This design was run with modified .lib files in place of the original ASAP7 PDK's. Gate delays, capacitances and power were changed (see the excerpt below), so these are not the results of the original ASAP7. The PDK's .lef, .gds and wire RC files are unchanged.

===== config.mk =====
export PLATFORM = asap7
export DESIGN_NAME = data_pack
export DESIGN_NICKNAME = d
export VERILOG_FILES = /design/src/rtl/data_pack.sv
export SDC_FILE = /design/constraint.sdc
export NUM_CORES = 1
export LEC_CHECK = 0
export ABC_CLOCK_PERIOD_IN_PS = 580
export CAP_MARGIN = 20
export CORE_MARGIN = 1
export CORE_UTILIZATION = 64
export CORNER = WC
export CTS_CLUSTER_SIZE = 25
export DETAILED_ROUTE_END_ITERATION = 12
export DONT_BUFFER_PORTS = 1
export PLACE_DENSITY = 0.82
export SKIP_LAST_GASP = 1
export SYNTH_ARGS = -nofsm -noshare
export SYNTH_HDL_FRONTEND = slang
export SYNTH_SLANG_ARGS = --single-unit
export WC_NLDM_LIB_FILES = /design/modified/asap7sc7p5t_AO_RVT_SS_nldm_211120.lib /design/modified/asap7sc7p5t_INVBUF_RVT_SS_nldm_220122.lib /design/modified/asap7sc7p5t_OA_RVT_SS_nldm_211120.lib /design/modified/asap7sc7p5t_SIMPLE_RVT_SS_nldm_211120.lib /design/modified/asap7sc7p5t_SEQ_RVT_SS_nldm_220123.lib

===== constraint.sdc =====
# times in ps, capacitances in fF
create_clock -name clk -period 580 [get_ports clk]
set_input_delay 116 -clock clk [delete_from_list [all_inputs] [get_ports clk]]
set_output_delay 116 -clock clk [all_outputs]
set_load 1 [all_outputs]

===== src/rtl/data_pack.sv =====
// data_pack: repacks a stream of 7-bit values into LSB-first 32-bit words with sop/eop,
// buffered in a small output FIFO with a ready/valid handshake.
// Optional feature macro DATA_PACK_VALID_BITS_EN adds bits_out, the count of meaningful
// bits in the head word.
module data_pack #(
    parameter int unsigned FIFO_DEPTH = 4
) (
    input  logic        clk,
    input  logic        rst,
    input  logic        valid_in,
    input  logic [6:0]  data_in,
    input  logic        sop_in,
    input  logic        eop_in,
    input  logic        ready_in,
    output logic        valid_out,
    output logic [31:0] data_out,
    output logic        sop_out,
    output logic        eop_out,
    output logic        overflow,
`ifdef DATA_PACK_VALID_BITS_EN
    output logic [5:0]  bits_out,
`endif
    output logic        proto_err
);

    localparam int unsigned AW = $clog2(FIFO_DEPTH);

    typedef enum logic {IDLE, PACK} state_t;

    state_t      state;
    logic [37:0] acc;
    logic [5:0]  cnt;
    logic        first;

    logic        tail_valid;
    logic [31:0] tail_data;
    logic        tail_sop;
`ifdef DATA_PACK_VALID_BITS_EN
    logic [5:0]  tail_bits;
`endif

    logic        restart;
    logic        active;
    logic        close_pkt;
    logic [37:0] base_acc;
    logic [37:0] ins_acc;
    logic [5:0]  base_cnt;
    logic [5:0]  total;
    logic        base_first;
    logic        word_push;

    // Beat decode: a restart (sop) starts from an empty accumulator, then the value is inserted.
    always_comb begin
        restart    = valid_in & sop_in & ((state == IDLE) | ~eop_in);
        active     = valid_in & ((state == PACK) | sop_in);
        close_pkt  = active & eop_in;
        base_acc   = restart ? '0 : acc;
        base_cnt   = restart ? '0 : cnt;
        base_first = restart | first;
        ins_acc    = base_acc | ({31'd0, data_in} << base_cnt);
        total      = base_cnt + 6'd7;
        // A close with exactly 32 bits leaves the whole word for the tail.
        word_push  = active & (close_pkt ? (total > 6'd32) : (total >= 6'd32));
    end

    // Packing FSM, accumulator and tail register.
    always_ff @(posedge clk) begin
        if (rst) begin
            state      <= IDLE;
            acc        <= '0;
            cnt        <= '0;
            first      <= 1'b1;
            tail_valid <= 1'b0;
            tail_data  <= '0;
            tail_sop   <= 1'b0;
`ifdef DATA_PACK_VALID_BITS_EN
            tail_bits  <= '0;
`endif
            proto_err  <= 1'b0;
        end else begin
            tail_valid <= 1'b0;
            if (valid_in & sop_in & ~eop_in & (state == PACK)) begin
                proto_err <= 1'b1;
            end
            if (close_pkt) begin
                tail_valid <= 1'b1;
                if (total > 6'd32) begin
                    tail_data <= {26'd0, ins_acc[37:32]};
                    tail_sop  <= 1'b0;
`ifdef DATA_PACK_VALID_BITS_EN
                    tail_bits <= total - 6'd32;
`endif
                end else begin
                    tail_data <= ins_acc[31:0];
                    tail_sop  <= base_first;
`ifdef DATA_PACK_VALID_BITS_EN
                    tail_bits <= total;
`endif
                end
                acc   <= '0;
                cnt   <= '0;
                first <= 1'b1;
                state <= ((state == PACK) & sop_in) ? PACK : IDLE;
            end else if (active) begin
                state <= PACK;
                if (word_push) begin
                    acc   <= ins_acc >> 32;
                    cnt   <= total - 6'd32;
                    first <= 1'b0;
                end else begin
                    acc   <= ins_acc;
                    cnt   <= total;
                    first <= base_first;
                end
            end
        end
    end

    logic [AW:0] wr_ptr;
    logic [AW:0] rd_ptr;
    logic [31:0] mem_data [FIFO_DEPTH];
    logic        mem_sop  [FIFO_DEPTH];
    logic        mem_eop  [FIFO_DEPTH];
`ifdef DATA_PACK_VALID_BITS_EN
    logic [5:0]  mem_bits [FIFO_DEPTH];
    logic [5:0]  push_bits;
`endif
    logic        empty;
    logic        full;
    logic        pop;
    logic        push_req;
    logic        do_push;
    logic [31:0] push_data;
    logic        push_sop;
    logic        push_eop;

    // FIFO control; the tail and a full word never compete for the same cycle.
    always_comb begin
        empty     = (wr_ptr == rd_ptr);
        full      = (wr_ptr[AW] != rd_ptr[AW]) && (wr_ptr[AW-1:0] == rd_ptr[AW-1:0]);
        pop       = ~empty & ready_in;
        push_req  = tail_valid | word_push;
        do_push   = push_req & (~full | pop);
        push_data = tail_valid ? tail_data : ins_acc[31:0];
        push_sop  = tail_valid ? tail_sop : base_first;
        push_eop  = tail_valid;
`ifdef DATA_PACK_VALID_BITS_EN
        push_bits = tail_valid ? tail_bits : 6'd32;
`endif
    end

    // FIFO pointers and sticky overflow.
    always_ff @(posedge clk) begin
        if (rst) begin
            wr_ptr   <= '0;
            rd_ptr   <= '0;
            overflow <= 1'b0;
        end else begin
            if (do_push) wr_ptr <= wr_ptr + 1'b1;
            if (pop) rd_ptr <= rd_ptr + 1'b1;
            if (push_req & full & ~pop) overflow <= 1'b1;
        end
    end

    // FIFO storage; contents are don't-care until written.
    always_ff @(posedge clk) begin
        if (do_push) begin
            mem_data[wr_ptr[AW-1:0]] <= push_data;
            mem_sop[wr_ptr[AW-1:0]]  <= push_sop;
            mem_eop[wr_ptr[AW-1:0]]  <= push_eop;
`ifdef DATA_PACK_VALID_BITS_EN
            mem_bits[wr_ptr[AW-1:0]] <= push_bits;
`endif
        end
    end

    // Head presentation; forced to zero while empty.
    always_comb begin
        valid_out = ~empty;
        data_out  = empty ? '0 : mem_data[rd_ptr[AW-1:0]];
        sop_out   = empty ? 1'b0 : mem_sop[rd_ptr[AW-1:0]];
        eop_out   = empty ? 1'b0 : mem_eop[rd_ptr[AW-1:0]];
`ifdef DATA_PACK_VALID_BITS_EN
        bits_out  = empty ? '0 : mem_bits[rd_ptr[AW-1:0]];
`endif
    end

endmodule

===== asap7_excerpts/config.mk =====
# From asap7/config.mk (excerpt)
# A value set with ?= is a default, which the design's own settings replace.
export DONT_USE_CELLS          = *x1p*_ASAP7* *xp*_ASAP7*
export DONT_USE_CELLS          += SDF* ICG*
export IO_PLACER_H             ?= M4
export IO_PLACER_V             ?= M5
export MIN_ROUTING_LAYER       ?= M2
export MIN_CLK_ROUTING_LAYER   ?= M4
export MAX_ROUTING_LAYER       ?= M7

===== asap7_excerpts/tech.lef =====
# From asap7/lef/asap7_tech_1x_201209.lef (excerpt)
LAYER M2
  TYPE ROUTING ;
  DIRECTION HORIZONTAL ;
  WIDTH 0.018 ;
  PITCH 0.045 0.036 ;
END M2
LAYER M3
  TYPE ROUTING ;
  DIRECTION VERTICAL ;
  PITCH 0.036 ;
  WIDTH 0.018 ;
END M3
LAYER M4
  TYPE ROUTING ;
  DIRECTION HORIZONTAL ;
  PITCH 0.048 ;
  WIDTH 0.024 ;
END M4
LAYER M5
  TYPE ROUTING ;
  DIRECTION VERTICAL ;
  PITCH 0.048 ;
  WIDTH 0.024 ;
END M5
LAYER M6
  TYPE ROUTING ;
  DIRECTION HORIZONTAL ;
  PITCH 0.064 ;
  WIDTH 0.032 ;
END M6
LAYER M7
  TYPE ROUTING ;
  DIRECTION VERTICAL ;
  PITCH 0.064 ;
  WIDTH 0.032 ;
  TYPE ROUTING ;
  DIRECTION VERTICAL ;
END M7
# From asap7/lef/asap7sc7p5t_28_R_1x_220121a.lef (excerpt)
SITE asap7sc7p5t
  CLASS CORE ;
  SIZE 0.054 BY 0.270 ;
END asap7sc7p5t

===== asap7_excerpts/setRC.tcl =====
# From asap7/setRC.tcl (excerpt)
# kohm/um and fF/um, for estimates until the routed wires are extracted.
set_layer_rc -layer M2 -resistance 4.62311E-02 -capacitance 1.84542E-01
set_layer_rc -layer M3 -resistance 3.63251E-02 -capacitance 1.53955E-01
set_layer_rc -layer M4 -resistance 2.03083E-02 -capacitance 1.89434E-01
set_layer_rc -layer M5 -resistance 1.93005E-02 -capacitance 1.71593E-01
set_layer_rc -layer M6 -resistance 1.18619E-02 -capacitance 1.76146E-01
set_layer_rc -layer M7 -resistance 1.25311E-02 -capacitance 1.47030E-01
set_wire_rc -signal -resistance 3.23151E-02 -capacitance 1.73323E-01
set_wire_rc -clock -resistance 5.13971E-02 -capacitance 1.44549E-01

===== asap7_excerpts/modified/cells.lib =====
/* modified .lib: these are not the original PDK's values */
/* An excerpt, not the whole library; the values are the modified ones that the flow read. It holds,
   for a selection of cell families, the type with the most instances after synthesis of run 1. It
   also covers part of the worst setup path after synthesis of run 1. Some of that path's arcs have
   their delay table, with only the index points near the path's slews and loads. Where several
   tables fit an arc's edges, the slowest sets its delay; tables that set no delay on this path are
   left out. Further tables are examples, with their first few index points only. All files have the
   units and conditions of the first. Other cells, attributes and tables are omitted. */
/* /design/modified/asap7sc7p5t_AO_RVT_SS_nldm_211120.lib (modified) */
library (asap7sc7p5t_AO_RVT_SS_nldm_211120) {
  delay_model : table_lookup;
  capacitive_load_unit (1,ff);
  leakage_power_unit : "1pW";
  time_unit : "1ps";
  voltage_unit : "1V";
  nom_voltage : 0.63;
  lu_table_template (delay_template_7x7_x1) {
    variable_1 : input_net_transition;
    variable_2 : total_output_net_capacitance;
  }
  cell (AO21x1_ASAP7_75t_R) {
    area : 0.08748;
    leakage_power () {
      value : 2935.85;
    }
    pin (Y) {
      direction : output;
      function : "(A1 * A2) + (B)";
      timing () {
        related_pin : "B";
        timing_sense : positive_unate;
        timing_type : combinational;
        when : "(!A1 * A2)";
        cell_rise (delay_template_7x7_x1) {
          index_1 ("10, 20, 40, 80");
          index_2 ("0.72, 1.44");
          values ( \
            "22.9853, 28.2578", \
            "26.7539, 32.0217", \
            "32.8242, 38.1668", \
            "41.3203, 46.7387" \
          );
        }
      }
    }
    pin (A1) {
      direction : input;
      capacitance : 0.432185;
    }
    pin (A2) {
      direction : input;
      capacitance : 0.443732;
    }
    pin (B) {
      direction : input;
      capacitance : 0.444478;
    }
  }
}
/* /design/modified/asap7sc7p5t_INVBUF_RVT_SS_nldm_220122.lib (modified) */
library (asap7sc7p5t_INVBUF_RVT_SS_nldm_211120) {
  lu_table_template (delay_template_7x7_x1) {
    variable_1 : input_net_transition;
    variable_2 : total_output_net_capacitance;
  }
  cell (BUFx2_ASAP7_75t_R) {
    area : 0.0729;
    leakage_power () {
      value : 4771.33;
    }
    pin (Y) {
      direction : output;
      function : "A";
      timing () {
        related_pin : "A";
        timing_sense : positive_unate;
        timing_type : combinational;
        cell_rise (delay_template_7x7_x1) {
          index_1 ("20, 40, 80");
          index_2 ("1.44, 2.88, 5.76, 11.52");
          values ( \
            "33.7836, 39.7426, 50.6691, 71.7889", \
            "41.4733, 47.4554, 58.3921, 79.4171", \
            "52.9897, 59.1402, 70.2202, 91.3935" \
          );
        }
      }
    }
    pin (A) {
      direction : input;
      capacitance : 0.450785;
    }
  }
  cell (BUFx3_ASAP7_75t_R) {
    area : 0.08748;
    pin (Y) {
      direction : output;
      function : "A";
      timing () {
        related_pin : "A";
        timing_sense : positive_unate;
        timing_type : combinational;
        cell_rise (delay_template_7x7_x1) {
          index_1 ("20, 40, 80, 160");
          index_2 ("2.88, 5.76, 11.52, 23.04");
          values ( \
            "34.8911, 42.4562, 56.7492, 84.7859", \
            "42.5169, 50.048, 64.3308, 92.4053", \
            "53.656, 61.3861, 75.778, 103.752", \
            "69.333, 77.3143, 91.6445, 119.77" \
          );
        }
      }
    }
    pin (A) {
      direction : input;
      capacitance : 0.523059;
    }
  }
  cell (INVx1_ASAP7_75t_R) {
    area : 0.04374;
    leakage_power () {
      value : 1612.32;
    }
    pin (Y) {
      direction : output;
      function : "!A";
      timing () {
        related_pin : "A";
        timing_sense : negative_unate;
        timing_type : combinational;
        cell_rise (delay_template_7x7_x1) {
          index_1 ("5, 10");
          index_2 ("0.72, 1.44, 2.88");
          values ( \
            "13.0162, 19.1565, 31.2811", \
            "15.3342, 21.5169, 33.6553" \
          );
        }
      }
    }
    pin (A) {
      direction : input;
      capacitance : 0.61928;
    }
  }
}
/* /design/modified/asap7sc7p5t_OA_RVT_SS_nldm_211120.lib (modified) */
library (asap7sc7p5t_OA_RVT_SS_nldm_211120) {
  lu_table_template (delay_template_7x7_x1) {
    variable_1 : input_net_transition;
    variable_2 : total_output_net_capacitance;
  }
  power_lut_template (power_template_7x7_x1) {
    variable_1 : input_transition_time;
    variable_2 : total_output_net_capacitance;
  }
  cell (OA21x2_ASAP7_75t_R) {
    area : 0.10206;
    leakage_power () {
      value : 4442.31;
    }
    pin (Y) {
      direction : output;
      function : "(A1 * B) + (A2 * B)";
      timing () {
        related_pin : "A1";
        timing_sense : positive_unate;
        timing_type : combinational;
        cell_rise (delay_template_7x7_x1) {
          index_1 ("5, 10");
          index_2 ("1.44, 2.88, 5.76");
          values ( \
            "32.3111, 38.5195, 49.3555", \
            "33.9494, 40.1663, 51.0058" \
          );
        }
      }
      internal_power () {
        related_pin : "B";
        when : "(!A1 * A2)";
        rise_power (power_template_7x7_x1) {
          index_1 ("5, 10, 20");
          index_2 ("1.44, 2.88, 5.76");
          values ( \
            "0.213364, 0.222737, 0.231469", \
            "0.210378, 0.219421, 0.228304", \
            "0.205336, 0.213525, 0.222396" \
          );
        }
      }
    }
    pin (A1) {
      direction : input;
      capacitance : 0.543785;
    }
    pin (A2) {
      direction : input;
      capacitance : 0.575499;
    }
    pin (B) {
      direction : input;
      capacitance : 0.563504;
    }
  }
}
/* /design/modified/asap7sc7p5t_SIMPLE_RVT_SS_nldm_211120.lib (modified) */
library (asap7sc7p5t_SIMPLE_RVT_SS_nldm_211120) {
  lu_table_template (delay_template_7x7_x1) {
    variable_1 : input_net_transition;
    variable_2 : total_output_net_capacitance;
  }
  power_lut_template (power_template_7x7_x1) {
    variable_1 : input_transition_time;
    variable_2 : total_output_net_capacitance;
  }
  cell (AND2x2_ASAP7_75t_R) {
    area : 0.08748;
    leakage_power () {
      value : 4787.94;
    }
    pin (Y) {
      direction : output;
      function : "(A * B)";
    }
    pin (A) {
      direction : input;
      capacitance : 0.384847;
    }
    pin (B) {
      direction : input;
      capacitance : 0.421734;
    }
  }
  cell (AND3x1_ASAP7_75t_R) {
    area : 0.08748;
    pin (Y) {
      direction : output;
      function : "(A * B * C)";
      timing () {
        related_pin : "A";
        timing_sense : positive_unate;
        timing_type : combinational;
        cell_rise (delay_template_7x7_x1) {
          index_1 ("10, 20");
          index_2 ("2.88, 5.76, 11.52");
          values ( \
            "57.132, 78.9129, 121.485", \
            "60.3637, 82.1845, 124.755" \
          );
        }
      }
    }
    pin (A) {
      direction : input;
      capacitance : 0.471854;
    }
    pin (B) {
      direction : input;
      capacitance : 0.439574;
    }
    pin (C) {
      direction : input;
      capacitance : 0.438895;
    }
  }
  cell (NAND2x1_ASAP7_75t_R) {
    area : 0.08748;
    leakage_power () {
      value : 1723.63;
    }
    pin (Y) {
      direction : output;
      function : "(!A) + (!B)";
      timing () {
        related_pin : "A";
        timing_sense : negative_unate;
        timing_type : combinational;
        cell_fall (delay_template_7x7_x1) {
          index_1 ("5, 10, 20");
          index_2 ("0.72, 1.44, 2.88");
          values ( \
            "8.42562, 11.018, 16.1465", \
            "9.74608, 12.3595, 17.5092", \
            "11.893, 14.6661, 19.8503" \
          );
        }
      }
      internal_power () {
        related_pin : "B";
        rise_power (power_template_7x7_x1) {
          index_1 ("5, 10");
          index_2 ("0.72, 1.44");
          values ( \
            "0.188897, 0.194806", \
            "0.181139, 0.188538" \
          );
        }
      }
    }
    pin (A) {
      direction : input;
      capacitance : 0.989642;
    }
    pin (B) {
      direction : input;
      capacitance : 0.989155;
    }
  }
  cell (NOR2x1_ASAP7_75t_R) {
    area : 0.08748;
    leakage_power () {
      value : 1663.61;
    }
    pin (Y) {
      direction : output;
      function : "(!A * !B)";
      timing () {
        related_pin : "A";
        timing_sense : negative_unate;
        timing_type : combinational;
        cell_rise (delay_template_7x7_x1) {
          index_1 ("5, 10");
          index_2 ("0.72, 1.44");
          values ( \
            "14.0841, 18.7807", \
            "15.7326, 20.464" \
          );
        }
      }
    }
    pin (A) {
      direction : input;
      capacitance : 0.883793;
    }
    pin (B) {
      direction : input;
      capacitance : 0.898315;
    }
  }
  cell (OR3x1_ASAP7_75t_R) {
    area : 0.08748;
    leakage_power () {
      value : 1670.42;
    }
    pin (Y) {
      direction : output;
      function : "(A) + (B) + (C)";
      timing () {
        related_pin : "A";
        timing_sense : positive_unate;
        timing_type : combinational;
        cell_rise (delay_template_7x7_x1) {
          index_1 ("5, 10");
          index_2 ("0.72, 1.44");
          values ( \
            "15.9782, 20.026", \
            "17.4267, 21.4944" \
          );
        }
      }
    }
    pin (A) {
      direction : input;
      capacitance : 0.472294;
    }
    pin (B) {
      direction : input;
      capacitance : 0.439377;
    }
    pin (C) {
      direction : input;
      capacitance : 0.439825;
    }
  }
  cell (XNOR2x2_ASAP7_75t_R) {
    area : 0.16038;
    leakage_power () {
      value : 8134.3;
    }
    pin (Y) {
      direction : output;
      function : "(A * B) + (!A * !B)";
      timing () {
        related_pin : "A";
        timing_sense : positive_unate;
        timing_type : combinational;
        when : "B";
        cell_rise (delay_template_7x7_x1) {
          index_1 ("5, 10, 20");
          index_2 ("1.44, 2.88");
          values ( \
            "29.3256, 34.7376", \
            "30.5426, 35.9566", \
            "32.9413, 38.3453" \
          );
        }
      }
    }
    pin (A) {
      direction : input;
      capacitance : 0.730775;
    }
    pin (B) {
      direction : input;
      capacitance : 0.695621;
    }
  }
}
/* /design/modified/asap7sc7p5t_SEQ_RVT_SS_nldm_220123.lib (modified) */
library (asap7sc7p5t_SEQ_RVT_SS_nldm_220123) {
  lu_table_template (delay_template_7x7) {
    variable_1 : input_net_transition;
    variable_2 : total_output_net_capacitance;
  }
  power_lut_template (passive_power_template_7x1) {
    variable_1 : input_transition_time;
  }
  cell (DFFHQNx1_ASAP7_75t_R) {
    area : 0.2916;
    leakage_power () {
      value : 6139.07;
    }
    pin (QN) {
      direction : output;
      function : "IQN";
      timing () {
        related_pin : "CLK";
        timing_sense : non_unate;
        timing_type : rising_edge;
        cell_rise (delay_template_7x7) {
          index_1 ("5, 10");
          index_2 ("0.72, 1.44, 2.88");
          values ( \
            "61.3152, 68.1159, 79.2517", \
            "62.9234, 69.7195, 80.8605" \
          );
        }
      }
    }
    pin (CLK) {
      direction : input;
      capacitance : 0.5181;
      internal_power () {
        when : "(!D * !QN)";
        fall_power (passive_power_template_7x1) {
          index_1 ("5, 10, 20");
          values ( \
            "0.487406, 0.485135, 0.48071" \
          );
        }
      }
    }
    pin (D) {
      direction : input;
      capacitance : 0.608682;
    }
    ff (IQN,IQNN) {
      clocked_on : "CLK";
      next_state : "!D";
    }
  }
}

# results with the modified .lib
# Use of the excerpt's cells after synthesis of run 1
# synth_cells_by_type
cell	count	total_area_um2
DFFHQNx1	226	65.902
NAND2x1	129	11.285
INVx1	126	5.511
AND2x2	118	10.323
BUFx2	113	8.238
OA21x2	108	11.022
AO21x1	106	9.273
AND3x1	47	4.112
NOR2x1	35	3.062
OR3x1	18	1.575
BUFx3	13	1.137
XNOR2x2	4	0.642
other types (30)	361	46.131
all cells	1404	178.211

# Slew, load and delay along the worst setup path after synthesis of run 1
# OpenSTA, ideal clock, no wires.
# synth_path_start
path_kind	in2reg
input_arrival_ps	116.0
# synth_arcs
cell	pins	edges	in_slew_ps	load_cap_fF	arc_delay_ps	t_out_ps
NAND2x1	A->Y	rise->fall	0.0	2.22	12.5	128.5
AOI21x1	B->Y	fall->rise	20.3	4.29	45.6	174.0
BUFx3	A->Y	rise->rise	75.8	4.89	57.9	231.9
BUFx3	A->Y	rise->rise	35.2	6.08	49.0	280.9
AO21x1	B->Y	rise->rise	39.7	0.47	30.9	311.8
AND3x1	A->Y	rise->rise	15.2	3.10	60.5	372.3
BUFx2	A->Y	rise->rise	60.9	3.51	56.0	428.3
AO32x1	B1->Y	rise->rise	36.3	0.45	43.5	471.8
BUFx2	A->Y	rise->rise	20.0	0.61	30.4	502.1
# synth_path_end
arrival_ps	502.1
t_required_ps	555.0
slack_ps	52.9

# results with the modified .lib
==> qor_table.md, run 1 <==
| Item | Value | Unit |
| --- | --- | --- |
| Slowest library cell on the worst path | DFFHQNx1 | - |
| CP Cell Sequence | XNOR2x2 -> AND2x4 -> NAND2x2 -> BUFx6f -> BUFx12f -> OA21x2 | - |
| Number of remaining DRC errors | 0 | - |
| Post-synth cell types | 42 | - |
| Commonest cells after routing, fill and taps aside | DFFHQNx1 (223), NAND2x1 (128), INVx1 (124) | - |
| Iteration count of the initial detailed-routing pass | 4 | - |
| Worst-case vdd ir drop | 4.47 | mV |
| Yosys reg bits | 226 | - |
| Number of I/O port buffers | 0 | - |
| Final Power | 1.09 | mW |
| Slack of the critical path | 3.62 | ps |
| Via count of the first global-routing pass | 11.1k | - |
| Finished Cell Area | 190 | um2 |
| Clock input transition at the sequential cells of the worst setup and hold paths | 25 | ps |
| Startpoint type of the worst setup path | register | - |
| Power density over the cells | 5730 | mW/mm2 |
| Number of buffers created by CTS | 34 | - |
| Gpl congestion | 0.578 | - |
| Data required time at the worst endpoint | 464 | ps |
| Standard cell area after detailed placement | 177 | um2 |
| Outcome | complete, no violations | - |
| Number of hold-slack violations in the final timing report | 0 | - |
| Overall die width | 18.7 | um |
| Wirelength, routed | 3780 | um |
| Total vias in the final route | 12.8k | - |
| Floorplan die height | 18.7 | um |
| Most used flip-flop cell after synthesis | DFFHQNx1 | - |
| Synthesized instance count | 1404 | - |
| Net count, final | 1403 | - |
| Pre-CTS setup slack | 20.8 | ps |
| Footprint of the multi-input gates | 95.3 | um2 |
| Initial core utilization | 65.1 | % |
| Count of synthesis-stage warnings from yosys | 1 | - |
| Clock skew | 11.1 | ps |
| Largest stage delay on the critical path | 81 | ps |
| Number of filler cells placed in the layout | 1337 | - |
| I/O pin count | 50 | - |
| Core region area | 274 | um2 |
| Leading cell type in the layout, fill and taps excluded | DFFHQNx1 | - |
| Post-synthesis instance area | 178 | um2 |
| Slew @ Worst Pin | 241 | ps |
| Tot GR Track Use | 12.6 | % |
| Total of endpoints with negative setup slack in the final report | 0 | - |
| Cell leakage power | 5310 | nW |
| Max-slew violations | 0 | - |
| Worst relative slew slack | 24.8 | % |
| Setup Crit Path Kind | reg -> out | - |
| Wirelength per Cell | 2.46 | um |
| Syn Area/Cell | 0.127 | um2 |
| Site row count | 61 | - |
| Largest delay share family, worst path | flip-flops | - |
| Syn Nets | 1417 | - |
| Maximum fanout count along the critical path | 7 | - |
| Crit path arrival time | 460 | ps |
| Leftover overflow at the end of global routing | 0 | - |
| Die footprint | 349 | um2 |
| WP buf/inv | 2 | - |
| Async SR Flop Fraction | 0 | % |
| Largest net degree at the start of global routing | 45 | - |
| CTS H-tree lvls | 2 | - |
| Count of clock tree sinks | 226 | - |
| Post-detailed-route count of antenna-violating nets | 0 | - |
| Starting DRT DRC Count | 333 | - |
| Hold Path Class | in -> reg | - |
| Placed wire-length estimate | 2490 | um |
| Number of max-cap violations | 0 | - |
| Max Buffers Root-to-Sink | 3 | - |
| Fraction of the cycle the final worst path needs | 99.4 | % |
| Sequential Area | 66.0 | um2 |
| Total inserted antenna cells | 0 | - |
| Setup repair after global routing missed its margin | yes | - |
| Via-per-instance ratio | 8.33 | - |
| CTS root buffer | BUFx4 | - |
| Area overhead of the layout relative to synthesis | 6.88 | % |
| Kind of end point of the critical path | primary output | - |
| Minimum period implied by the final worst setup slack | 576 | ps |
| First-pass GRT wire length | 5730 | um |
| Source-to-sink clock delay at the later pin of the worst-skew pair | 151 | ps |
| Fmax achieved | 1.73 | GHz |
| Seq/Total Area, Yosys | 37.0 | % |
| Total Neg Setup Slack | 0 | ps |
| Share of post-route cells with drive strength above 1 | 37.3 | % |
| Clock tree from TritonCTS | done | - |
| Worst hold-check slack | 18.6 | ps |
## stage by stage
step                cells  utilization (%)
floorplan            1404                -
global placement     1447             64.5
detailed placement   1447             64.5
CTS                  1518             68.4
global route         1537             69.5
finish               1537             69.5
## final cells by class
cell class	instances	area share [%]
sequential	226	34.6
clock inverter	2	0.0689
inverter	129	3.04
multi-input combinational	909	50.0
tap	122	1.87
clock buffer	59	4.86
timing repair inverter	1	0.0306
timing repair buffer	89	5.49
## tightest hold or removal path, cell delays in order
cell and delay, ps:
AO21x1 25, AOI21x1 14, BUFx2 32
## cells by family (layout without fill, tap and decap cells)
logic type             count (synthesis)  after routing  synth area share (%)
AO/OA/AOI/OAI                        516            516                  33.4
flip-flops                           226            226                  37.0
AND/OR/NAND/NOR                      388            388                  19.5
XOR/XNOR                               5              5                 0.450
buffers and inverters                269            280                  9.64
## synth_stat cells (6+ instances only)
master,count,share of area (%)
OA211x2,76,5.0
OAI22x1,33,2.7
OR4x1,7,0.40
DFFHQNx1,226,37
AO21x2,10,0.57
OR2x2,17,0.83
AO222x2,6,0.59
BUFx3,13,0.64
AO21x1,106,5.2
BUFx6f,11,0.90
NOR2x1,35,1.7
INVx1,126,3.1
NAND2x1,129,6.3
OA21x2,108,6.2
AND3x1,47,2.3
AO32x1,43,2.8
AND2x2,118,5.8
AND4x1,6,0.34
OA31x2,8,0.98
AOI21x1,60,3.9
BUFx2,113,4.6
AOI221x1,11,1.3
OAI21x1,29,1.9
OR3x1,18,0.88
OA22x2,10,0.82
AO22x1,6,0.44
## repair_timing
action / 4_1_cts / 5_1_grt
gates cloned: 0 / 4
hold endpoints to repair: 4 / 4
resized for setup: 11 / 27
setup endpoints to repair: 34 / 37
setup buffers: 6 / 12
pin swaps: 1 / 4
hold buffers: 4 / 3
## state kept, by name, summed over array words and instances (netlist names), named ones only
name,flops
tail_data,32
rd_ptr,3
cnt,6
mem_sop,4
state,1
mem_data,128
push_eop,1
mem_eop,4
wr_ptr,3
acc,38
tail_sop,1
overflow,1
first,1
proto_err,1
## metal layers
layer  wire [um]  GRT usage [%]
M5            63           1.91
M6             2              0
M2          1350           30.5
M3          1880           26.0
M4           482           2.88
M7             0              0
## path summary, 6_finish.rpt
check                                    end                       start  slack [ps]  cells after the start
setup / recovery                data_out[28]      wr_ptr[0]$_SDFFE_PP0P_           4                      6
hold / removal            state$_SDFFE_PP0P_                    valid_in          19                      3
setup reg to reg    mem_data[0][5]$_DFFE_PP_          state$_SDFFE_PP0P_          17                      8
hold reg to reg   tail_data[15]$_SDFFE_PP0P_  tail_data[15]$_SDFFE_PP0P_          70                      1
## power breakdown
group          total (mW)  leakage, nW  switching, mW  internal [mW]
logic               0.225         3610         0.0847          0.136
registers           0.470         1250         0.0217          0.447
clock network       0.397          447          0.143          0.253
total                1.09         5310          0.250          0.837
Note: power is estimated with default switching activity, not from simulation.
==> inputs of run 2 (changes only) <==
Settings changed: ABC_AREA set to 1.
# results with the modified .lib
==> run 2 against run 1 <==
  * The run now ends with setup timing unresolved
  * Total power grew 6.5%
  * Die area increased by 4.1%
  * Worst hold slack worse by 6.7 ps
  * Global-route usage increased by 0.30 points
  * Critical path depth shrank 1
  * Largest power group unchanged
  * Highest routed layer is now M5
==> qor_table.md, run 2 <==
| Item | Value | Unit | vs previous |
| --- | --- | --- | --- |
| Outcome | finished with violations | - | was complete, no violations |
| Violated checks | setup timing | - |  |
| Core region area | 285 | um2 | was 274 um2 |
| Standard cell area after detailed placement | 198 | um2 | was 177 um2 |
| Via count of the first global-routing pass | 11.9k | - | was 11.1k |
| Post-synthesis instance area | 186 | um2 | was 178 um2 |
| Setup repair after global routing missed its margin | yes | - | unchanged |
| Critical register-to-register path endpoint | mem_data[0][25]$_DFFE_PP_ | - | was mem_data[0][5]$_DFFE_PP_ |
| Overall die width | 19.1 | um | was 18.7 um |
| Leading cell type in the layout, fill and taps excluded | NAND2x1 | - | was DFFHQNx1 |
| Power density over the cells | 5460 | mW/mm2 | was 5730 mW/mm2 |
| Net count, final | 1678 | - | was 1403 |
| Number of max-cap violations | 0 | - | unchanged |
| Slack of the critical path | -12.6 | ps | was 3.62 ps |
| Clock tree from TritonCTS | done | - | unchanged |
| Top Usage Layer GRT | M2 | - | unchanged |
| Wirelength, routed | 3880 | um | was 3780 um |
| Capture point of the critical path | data_out[9] | - | was data_out[28] |
| Cell leakage power | 6160 | nW | was 5310 nW |
| Iteration count of the initial detailed-routing pass | 4 | - | unchanged |
| Hold Path Class | in -> reg | - | unchanged |
| Async SR Flop Fraction | 0 | % | unchanged |
| Source-to-sink clock delay at the later pin of the worst-skew pair | 155 | ps | was 151 ps |
| Starting DRT DRC Count | 142 | - | was 333 |
| Register-to-register path setup slack | 14 | ps | was 17 ps |
| Biggest area contributors in the synthesized netlist | DFFHQNx1 (35%), NAND2x1 (17%), OA21x2 (11%) | - | was DFFHQNx1 (37%), NAND2x1 (6.3%), OA21x2 (6.2%) |
| Syn Area/Cell | 0.119 | um2 | was 0.127 um2 |
| Worst-case vdd ir drop | 2.95 | mV | was 4.47 mV |
| Beginning of the worst register-to-register path | state$_SDFFE_PP0P_ | - | unchanged |
| Cell type with the largest total area after synthesis | DFFHQNx1 | - | unchanged |
| M4 Usage GRT | 2.86 | % | was 2.88% |
| Gpl congestion | 0.555 | - | was 0.578 |
| Initial core utilization | 65.5 | % | was 65.1% |
| Die footprint | 363 | um2 | was 349 um2 |
| Total inserted antenna cells | 0 | - | unchanged |
| Area share of the largest cell type after synthesis | 35.4 | % | was 37.0% |
| Post-detailed-route count of antenna-violating nets | 0 | - | unchanged |
| Post-synth cell types | 34 | - | was 42 |
| Most common cell in the synthesized netlist | NAND2x1 | - | was DFFHQNx1 |
| Number of buffers created by CTS | 34 | - | unchanged |
| Crit path arrival time | 477 | ps | was 460 ps |
| Startpoint type of the worst setup path | register | - | unchanged |
| Routed M4 length | 406 | um | was 482 um |
| Clock input transition at the sequential cells of the worst setup and hold paths | 24 | ps | was 25 ps |
| Placed wire-length estimate | 2650 | um | was 2490 um |
| Via-per-instance ratio | 7.27 | - | was 8.33 |
| Seq/Total Area, Yosys | 35.4 | % | was 37.0% |
| Data required time at the worst endpoint | 464 | ps | about the same |
| M3 track utilization from global routing | 27.9 | % | was 26.0% |
| I/O pin count | 50 | - | unchanged |
| Finished Cell Area | 213 | um2 | was 190 um2 |
| Clock skew | 13.5 | ps | was 11.1 ps |
| Total of endpoints with negative setup slack in the final report | 34 | - | was 0 |
| Most frequent cells after synthesis | NAND2x1 (352), DFFHQNx1 (226), INVx1 (211), OA21x2 (194), AOI21x1 (161) | - | was DFFHQNx1 (226), NAND2x1 (129), INVx1 (126), AND2x2 (118), BUFx2 (113) |
| Site row count | 62 | - | was 61 |
| Register-to-Register Path Depth | 14 | - | was 8 |
| M2 track utilization from global routing | 29.8 | % | was 30.5% |
| Setup Crit Path Kind | reg -> out | - | unchanged |
| Combinational family with the most area after synthesis | compound AO/OA/AOI/OAI gates | - | unchanged |
| Area overhead of the layout relative to synthesis | 14.3 | % | was 6.88% |
| Largest net degree at the start of global routing | 35 | - | was 45 |
| M3 Wirelength | 2010 | um | was 1880 um |
| Synthesized instance count | 1562 | - | was 1404 |
| Total vias in the final route | 13.2k | - | was 12.8k |
| Adder and majority cell fraction of the synthesized area | 0 | % | unchanged |
| Number of I/O port buffers | 0 | - | unchanged |
| Count of synthesis-stage warnings from yosys | 1 | - | unchanged |
| Commonest cells after routing, fill and taps aside | NAND2x1 (341), DFFHQNx1 (224), INVx1 (203) | - | was DFFHQNx1 (223), NAND2x1 (128), INVx1 (124) |
| Number of hold-slack violations in the final timing report | 0 | - | unchanged |
| Max-slew violations | 0 | - | unchanged |
| Wirelength per Cell | 2.14 | um | was 2.46 um |
| CTS root buffer | BUFx4 | - | unchanged |
| Post-synthesis xor/xnor area fraction | 0.602 | % | was 0.450% |
| Slew @ Worst Pin | 233 | ps | was 241 ps |
| Simple-Gate Fraction of Synth Area | 26.6 | % | was 19.5% |
| Leftover overflow at the end of global routing | 0 | - | unchanged |
| Routed length on M2 | 1400 | um | was 1350 um |
| First-pass GRT wire length | 6080 | um | was 5730 um |
| Kind of end point of the critical path | primary output | - | unchanged |
| Yosys reg bits | 226 | - | unchanged |
| Minimum period implied by the final worst setup slack | 593 | ps | was 576 ps |
| Worst hold-check slack | 12.0 | ps | was 18.6 ps |
| Fraction of the cycle the final worst path needs | 102 | % | was 99.4% |
| Tot GR Track Use | 12.9 | % | was 12.6% |
| Most used flip-flop cell after synthesis | DFFHQNx1 | - | unchanged |
| Share of post-route cells with drive strength above 1 | 30.8 | % | was 37.3% |
| Maximum fanout count along the critical path | 17 | - | was 7 |
| Fmax achieved | 1.69 | GHz | was 1.73 GHz |
| Compound-cell area share of the yosys netlist | 28.1 | % | was 33.4% |
| Max Buffers Root-to-Sink | 3 | - | unchanged |
| Number of remaining DRC errors | 0 | - | unchanged |
| Worst relative slew slack | 27.3 | % | was 24.8% |
| Number of flip-flops under the largest register name | 128 | - | unchanged |
| Count of clock tree sinks | 226 | - | unchanged |
| CTS H-tree lvls | 2 | - | unchanged |
| Syn Nets | 1575 | - | was 1417 |
| Floorplan die height | 19.1 | um | was 18.7 um |
-- run 2: cell count changes in the layout (fill, tap and decap cells not counted), sizes merged, moves of 21 or more --
cell   previous run  this run
NOR2             35        85
OAI21            29        52
OA211            76         3
AND3             47        10
NAND2           130       360
AND2            121        40
AO21            116        32
NAND3             3        24
AOI21            60       161
INV             132       219
AO32             43         1
BUF             148       226
OA21            108       194
-- run 2: logic make-up after synthesis --
| logic type | after synthesis |
|---|---|
| XOR/XNOR | 7 |
| AND/OR/NAND/NOR | 539 |
| flip-flops | 226 |
| buffers and inverters | 317 |
| AO/OA/AOI/OAI | 473 |
-- run 2: final cells by class --
| cell class | count | area (um2) |
|---|---|---|
| inverter | 219 | 10.2 |
| fill | 1383 | 71.7 |
| sequential | 226 | 65.9 |
| timing repair buffer | 164 | 18.8 |
| clock buffer | 62 | 10.6 |
| multi-input combinational | 1020 | 104 |
| tap | 124 | 3.62 |
-- run 2: how the worst min path moves through the flow --
stage / start / end / slack (ps) / depth (start not counted)
floorplan: tail_data[17]$_SDFFE_PP0P_ / tail_data[17]$_SDFFE_PP0P_ / 68 / 1
global placement: tail_data[22]$_SDFFE_PP0P_ / tail_data[22]$_SDFFE_PP0P_ / 70 / 1
detailed placement: tail_data[30]$_SDFFE_PP0P_ / tail_data[30]$_SDFFE_PP0P_ / 70 / 1
CTS: ready_in / register / 2 / 2
global route: ready_in / overflow$_SDFFE_PP0P_ / 4 / 3
finish: ready_in / overflow$_SDFFE_PP0P_ / 12 / 3
-- run 2: stage by stage --
step                util, %  setup slack (ps)  power, mW  setup TNS (ps)  cells
finish                 74.8             -12.6       1.16            -167   1815
global route           74.8             -26.8       1.19            -789   1815
CTS                    74.4             -7.11       1.16           -97.4   1805
detailed placement     69.5             -4.30      0.720           -20.4   1723
global placement       69.5              4.91      0.718               0   1723
floorplan                 -             -41.9      0.681           -2212   1562
-- run 2: routing by layer --
| layer | vias up | share of wire, % |
|---|---|---|
| M2 | 7228 | 36 |
| M4 | 75 | 10 |
| M5 | 0 | 1.6 |
| M3 | 734 | 52 |
| M6 | 0 | 0 |
| M7 | - | 0 |
| M1 | 5159 | - |
-- run 2: worst max-delay path, cell delays in order, from the launching register on --
cell and delay [ps]:
DFFHQNx2 104, BUFx6f 46, BUFx16f 37, OA21x2 47, OA21x2 28, OA21x2 48
-- run 2: timing repair --
action,CTS,global route
hold buffers,4,1
setup buffers,12,8
resized for setup,33,7
cloned,4,1
pin swaps,1,9
endpoints found under the setup margin,35,132
hold endpoints to repair,4,2
-- run 2: power breakdown --
| group | total (mW) | internal [mW] | switching (mW) |
|---|---|---|---|
| Clock | 0.441 | 0.294 | 0.146 |
| Combinational | 0.267 | 0.134 | 0.128 |
| Sequential | 0.455 | 0.445 | 0.00942 |
| Total | 1.16 | 0.873 | 0.283 |
==> inputs of run 3 (changes only) <==
Settings changed: ABC_CLOCK_PERIOD_IN_PS 580 to 680, SLEW_MARGIN set to 5, TNS_END_PERCENT set to 100.
Clock period 580 ps to 680 ps, I/O delays scaled along.
# results with the modified .lib
==> run 3 against run 2 <==
  * The flow now finishes without violations
  * Total power shrank 24%
  * Non-clock buffer count shrank 107
  * Global-route usage shrank 1.2 points
  * Register-to-register slack improved by 35 ps
  * Worst hold slack better by 12 ps
  * Clock skew fell by 3.1 ps
  * Clock power shrank 33%
  * Utilization decreased by 5.9 points
  * Flip-flop and latch count is the same
  * Cell count decreased by 6.6%
  * Critical path type unchanged
  * Critical endpoint is now data_out[21]
  * Highest routed layer unchanged
==> qor_table.md, run 3 (synthesized netlist as in run 2, its figures left out) <==
| Item | Value | Unit | vs previous |
| --- | --- | --- | --- |
| Outcome | complete, no violations | - | was finished with violations |
| Worst-case vdd ir drop | 1.93 | mV | was 2.95 mV |
| Number of I/O port buffers | 0 | - | unchanged |
| Total vias in the final route | 12.3k | - | was 13.2k |
| Fmax achieved | 1.53 | GHz |  |
| Slew @ Worst Pin | 235 | ps | was 233 ps |
| Number of hold-slack violations in the final timing report | 0 | - | unchanged |
| Clock skew | 10.4 | ps | was 13.5 ps |
| Tot GR Track Use | 11.7 | % | was 12.9% |
| Number of max-cap violations | 0 | - | unchanged |
| M3 track utilization from global routing | 25.2 | % | was 27.9% |
| M2 track utilization from global routing | 26.8 | % | was 29.8% |
| Overall die width | 19.1 | um | unchanged |
| Iteration count of the initial detailed-routing pass | 3 | - | was 4 |
| Via-per-instance ratio | 7.24 | - | was 7.27 |
| Via count of the first global-routing pass | 11.4k | - | was 11.9k |
| Number of buffers created by CTS | 34 | - | unchanged |
| Crit path arrival time | 519 | ps | was 477 ps |
| Register-to-Register Path Depth | 14 | - | unchanged |
| Setup Crit Path Kind | reg -> out | - | unchanged |
| Total inserted antenna cells | 0 | - | unchanged |
| Cell leakage power | 4920 | nW | was 6160 nW |
| Fraction of the cycle the final worst path needs | 96.3 | % |  |
| Clock input transition at the sequential cells of the worst setup and hold paths | 24 | ps | about the same |
| CTS H-tree lvls | 2 | - | unchanged |
| Beginning of the worst register-to-register path | state$_SDFFE_PP0P_ | - | unchanged |
| I/O pin count | 50 | - | unchanged |
| Initial core utilization | 65.5 | % | unchanged |
| Setup repair after global routing missed its margin | yes | - | unchanged |
| Number of remaining DRC errors | 0 | - | unchanged |
| Final core utilization | 68.9 | % | was 74.8% |
| Max-slew violations | 0 | - | unchanged |
| Max Buffers Root-to-Sink | 3 | - | unchanged |
| Critical register-to-register path endpoint | mem_data[3][23]$_DFFE_PP_ | - | was mem_data[0][25]$_DFFE_PP_ |
| Commonest cells after routing, fill and taps aside | NAND2x1 (352), DFFHQNx1 (223), INVx1 (205) | - | was NAND2x1 (341), DFFHQNx1 (224), INVx1 (203) |
| Clock tree from TritonCTS | done | - | unchanged |
| Number of filler cells placed in the layout | 1527 | - | was 1383 |
| Maximum fanout count along the critical path | 17 | - | unchanged |
| Number of flip-flops under the largest register name | 128 | - | unchanged |
| Top Usage Layer GRT | M2 | - | unchanged |
| Total Neg Setup Slack | 0 | ps | was -167 ps |
| M4 Usage GRT | 2.21 | % | was 2.86% |
| Site row count | 62 | - | unchanged |
| Register-to-register path setup slack | 49 | ps | was 14 ps |
| Share of post-route cells with drive strength above 1 | 24.7 | % | was 30.8% |
| Source-to-sink clock delay at the later pin of the worst-skew pair | 151 | ps | was 155 ps |
| Core region area | 285 | um2 | unchanged |
| Total of endpoints with negative setup slack in the final report | 0 | - | was 34 |
| Hold Path Class | in -> reg | - | unchanged |
| Startpoint type of the worst setup path | register | - | unchanged |
| Leftover overflow at the end of global routing | 0 | - | unchanged |
| Worst relative slew slack | 26.6 | % | was 27.3% |
| Wirelength per Cell | 2.04 | um | was 2.14 um |
| Data required time at the worst endpoint | 544 | ps | was 464 ps |
| Kind of end point of the critical path | primary output | - | unchanged |
| Count of clock tree sinks | 226 | - | unchanged |
| Post-detailed-route count of antenna-violating nets | 0 | - | unchanged |
| Wirelength, routed | 3470 | um | was 3880 um |
| Area overhead of the layout relative to synthesis | 5.27 | % | was 14.3% |
| Placed wire-length estimate | 2410 | um | was 2650 um |
| Die footprint | 363 | um2 | unchanged |
| First-pass GRT wire length | 5590 | um | was 6080 um |
| Power density over the cells | 4510 | mW/mm2 | was 5460 mW/mm2 |
| Starting DRT DRC Count | 209 | - | was 142 |
| Net count, final | 1570 | - | was 1678 |
| Gpl congestion | 0.563 | - | was 0.555 |
| Minimum period implied by the final worst setup slack | 655 | ps |  |
| Leading cell type in the layout, fill and taps excluded | NAND2x1 | - | unchanged |
| CTS root buffer | BUFx4 | - | unchanged |
| Capture point of the critical path | data_out[21] | - | was data_out[9] |
| Floorplan die height | 19.1 | um | unchanged |
| Largest net degree at the start of global routing | 69 | - | was 35 |
==> run 3: cell types whose count changed in the layout (fill, tap and decap cells not counted), sizes merged <==
cell / before / now
BUF: 226 / 104
INV: 219 / 223
NAND2: 360 / 359
==> run 3: worst min path at each step <==
stage                                      end                        from  cells past startpoint  slack, ps
floorplan           tail_data[17]$_SDFFE_PP0P_  tail_data[17]$_SDFFE_PP0P_                      1         68
global placement    tail_data[30]$_SDFFE_PP0P_  tail_data[30]$_SDFFE_PP0P_                      1         70
detailed placement  tail_data[15]$_SDFFE_PP0P_  tail_data[15]$_SDFFE_PP0P_                      1         70
global route         tail_data[5]$_SDFFE_PP0P_                         rst                      3         12
finish               tail_data[5]$_SDFFE_PP0P_                         rst                      3         24
CTS                     wr_ptr[2]$_SDFFE_PP0P_                         rst                      2          2
==> run 3: metal layers <==
metal  routed length, um  share of wire [%]  up-vias
M7                     0                  0        -
M6                     0                  0        0
M5                    82                2.4        0
M4                   279                8.0       87
M3                  1770                 51      550
M2                  1330                 38     6715
M1                     -                  -     4931
==> run 3: repair_timing <==
item	in CTS	in global routing
hold endpoints to repair	2	3
gates resized for setup	1	1
gates cloned	0	0
setup endpoints to repair	1	33
hold buffers	1	2
setup buffers	0	1
==> run 3: stage by stage <==
step | cell area [um2] | power, mW | std cells | worst slack (ps) | hold slack (ps)
2_1_floorplan | 186 | 0.580 | 1562 | 19.1 | 68.5
3_3_place_gp | 188 | 0.599 | 1641 | 7.78 | 69.8
3_5_place_dp | 188 | 0.601 | 1641 | -2.82 | 70.2
4_1_cts | 196 | 0.886 | 1693 | 11.3 | 2.40
5_1_grt | 196 | 0.908 | 1696 | -0.862 | 12.0
6_report | 196 | 0.885 | 1696 | 24.8 | 23.8
==> run 3: layout make-up <==
cell class / count / area (um2) / area share, %
clock buffers: 47 / 7.51 / 3.83
clock inverters: 4 / 0.262 / 0.134
inverters: 219 / 9.90 / 5.05
multi-input cells: 1019 / 103 / 52.5
flip-flops and latches: 226 / 66.0 / 33.6
well taps: 124 / 3.62 / 1.84
repair buffers: 57 / 5.90 / 3.01
==> run 3: report_power, final <==
part | internal, mW | switching [mW] | total, mW
Sequential | 0.379 | 0.00794 | 0.388
Combinational | 0.0961 | 0.102 | 0.202
Clock | 0.176 | 0.118 | 0.295
==> run 3: critical path, cell delays in order, from the launching register on <==
cell and delay, ps:
DFFHQNx2 92, INVx3 66, BUFx3 79, OA21x2 50
OA21x2 35, OA21x2 39
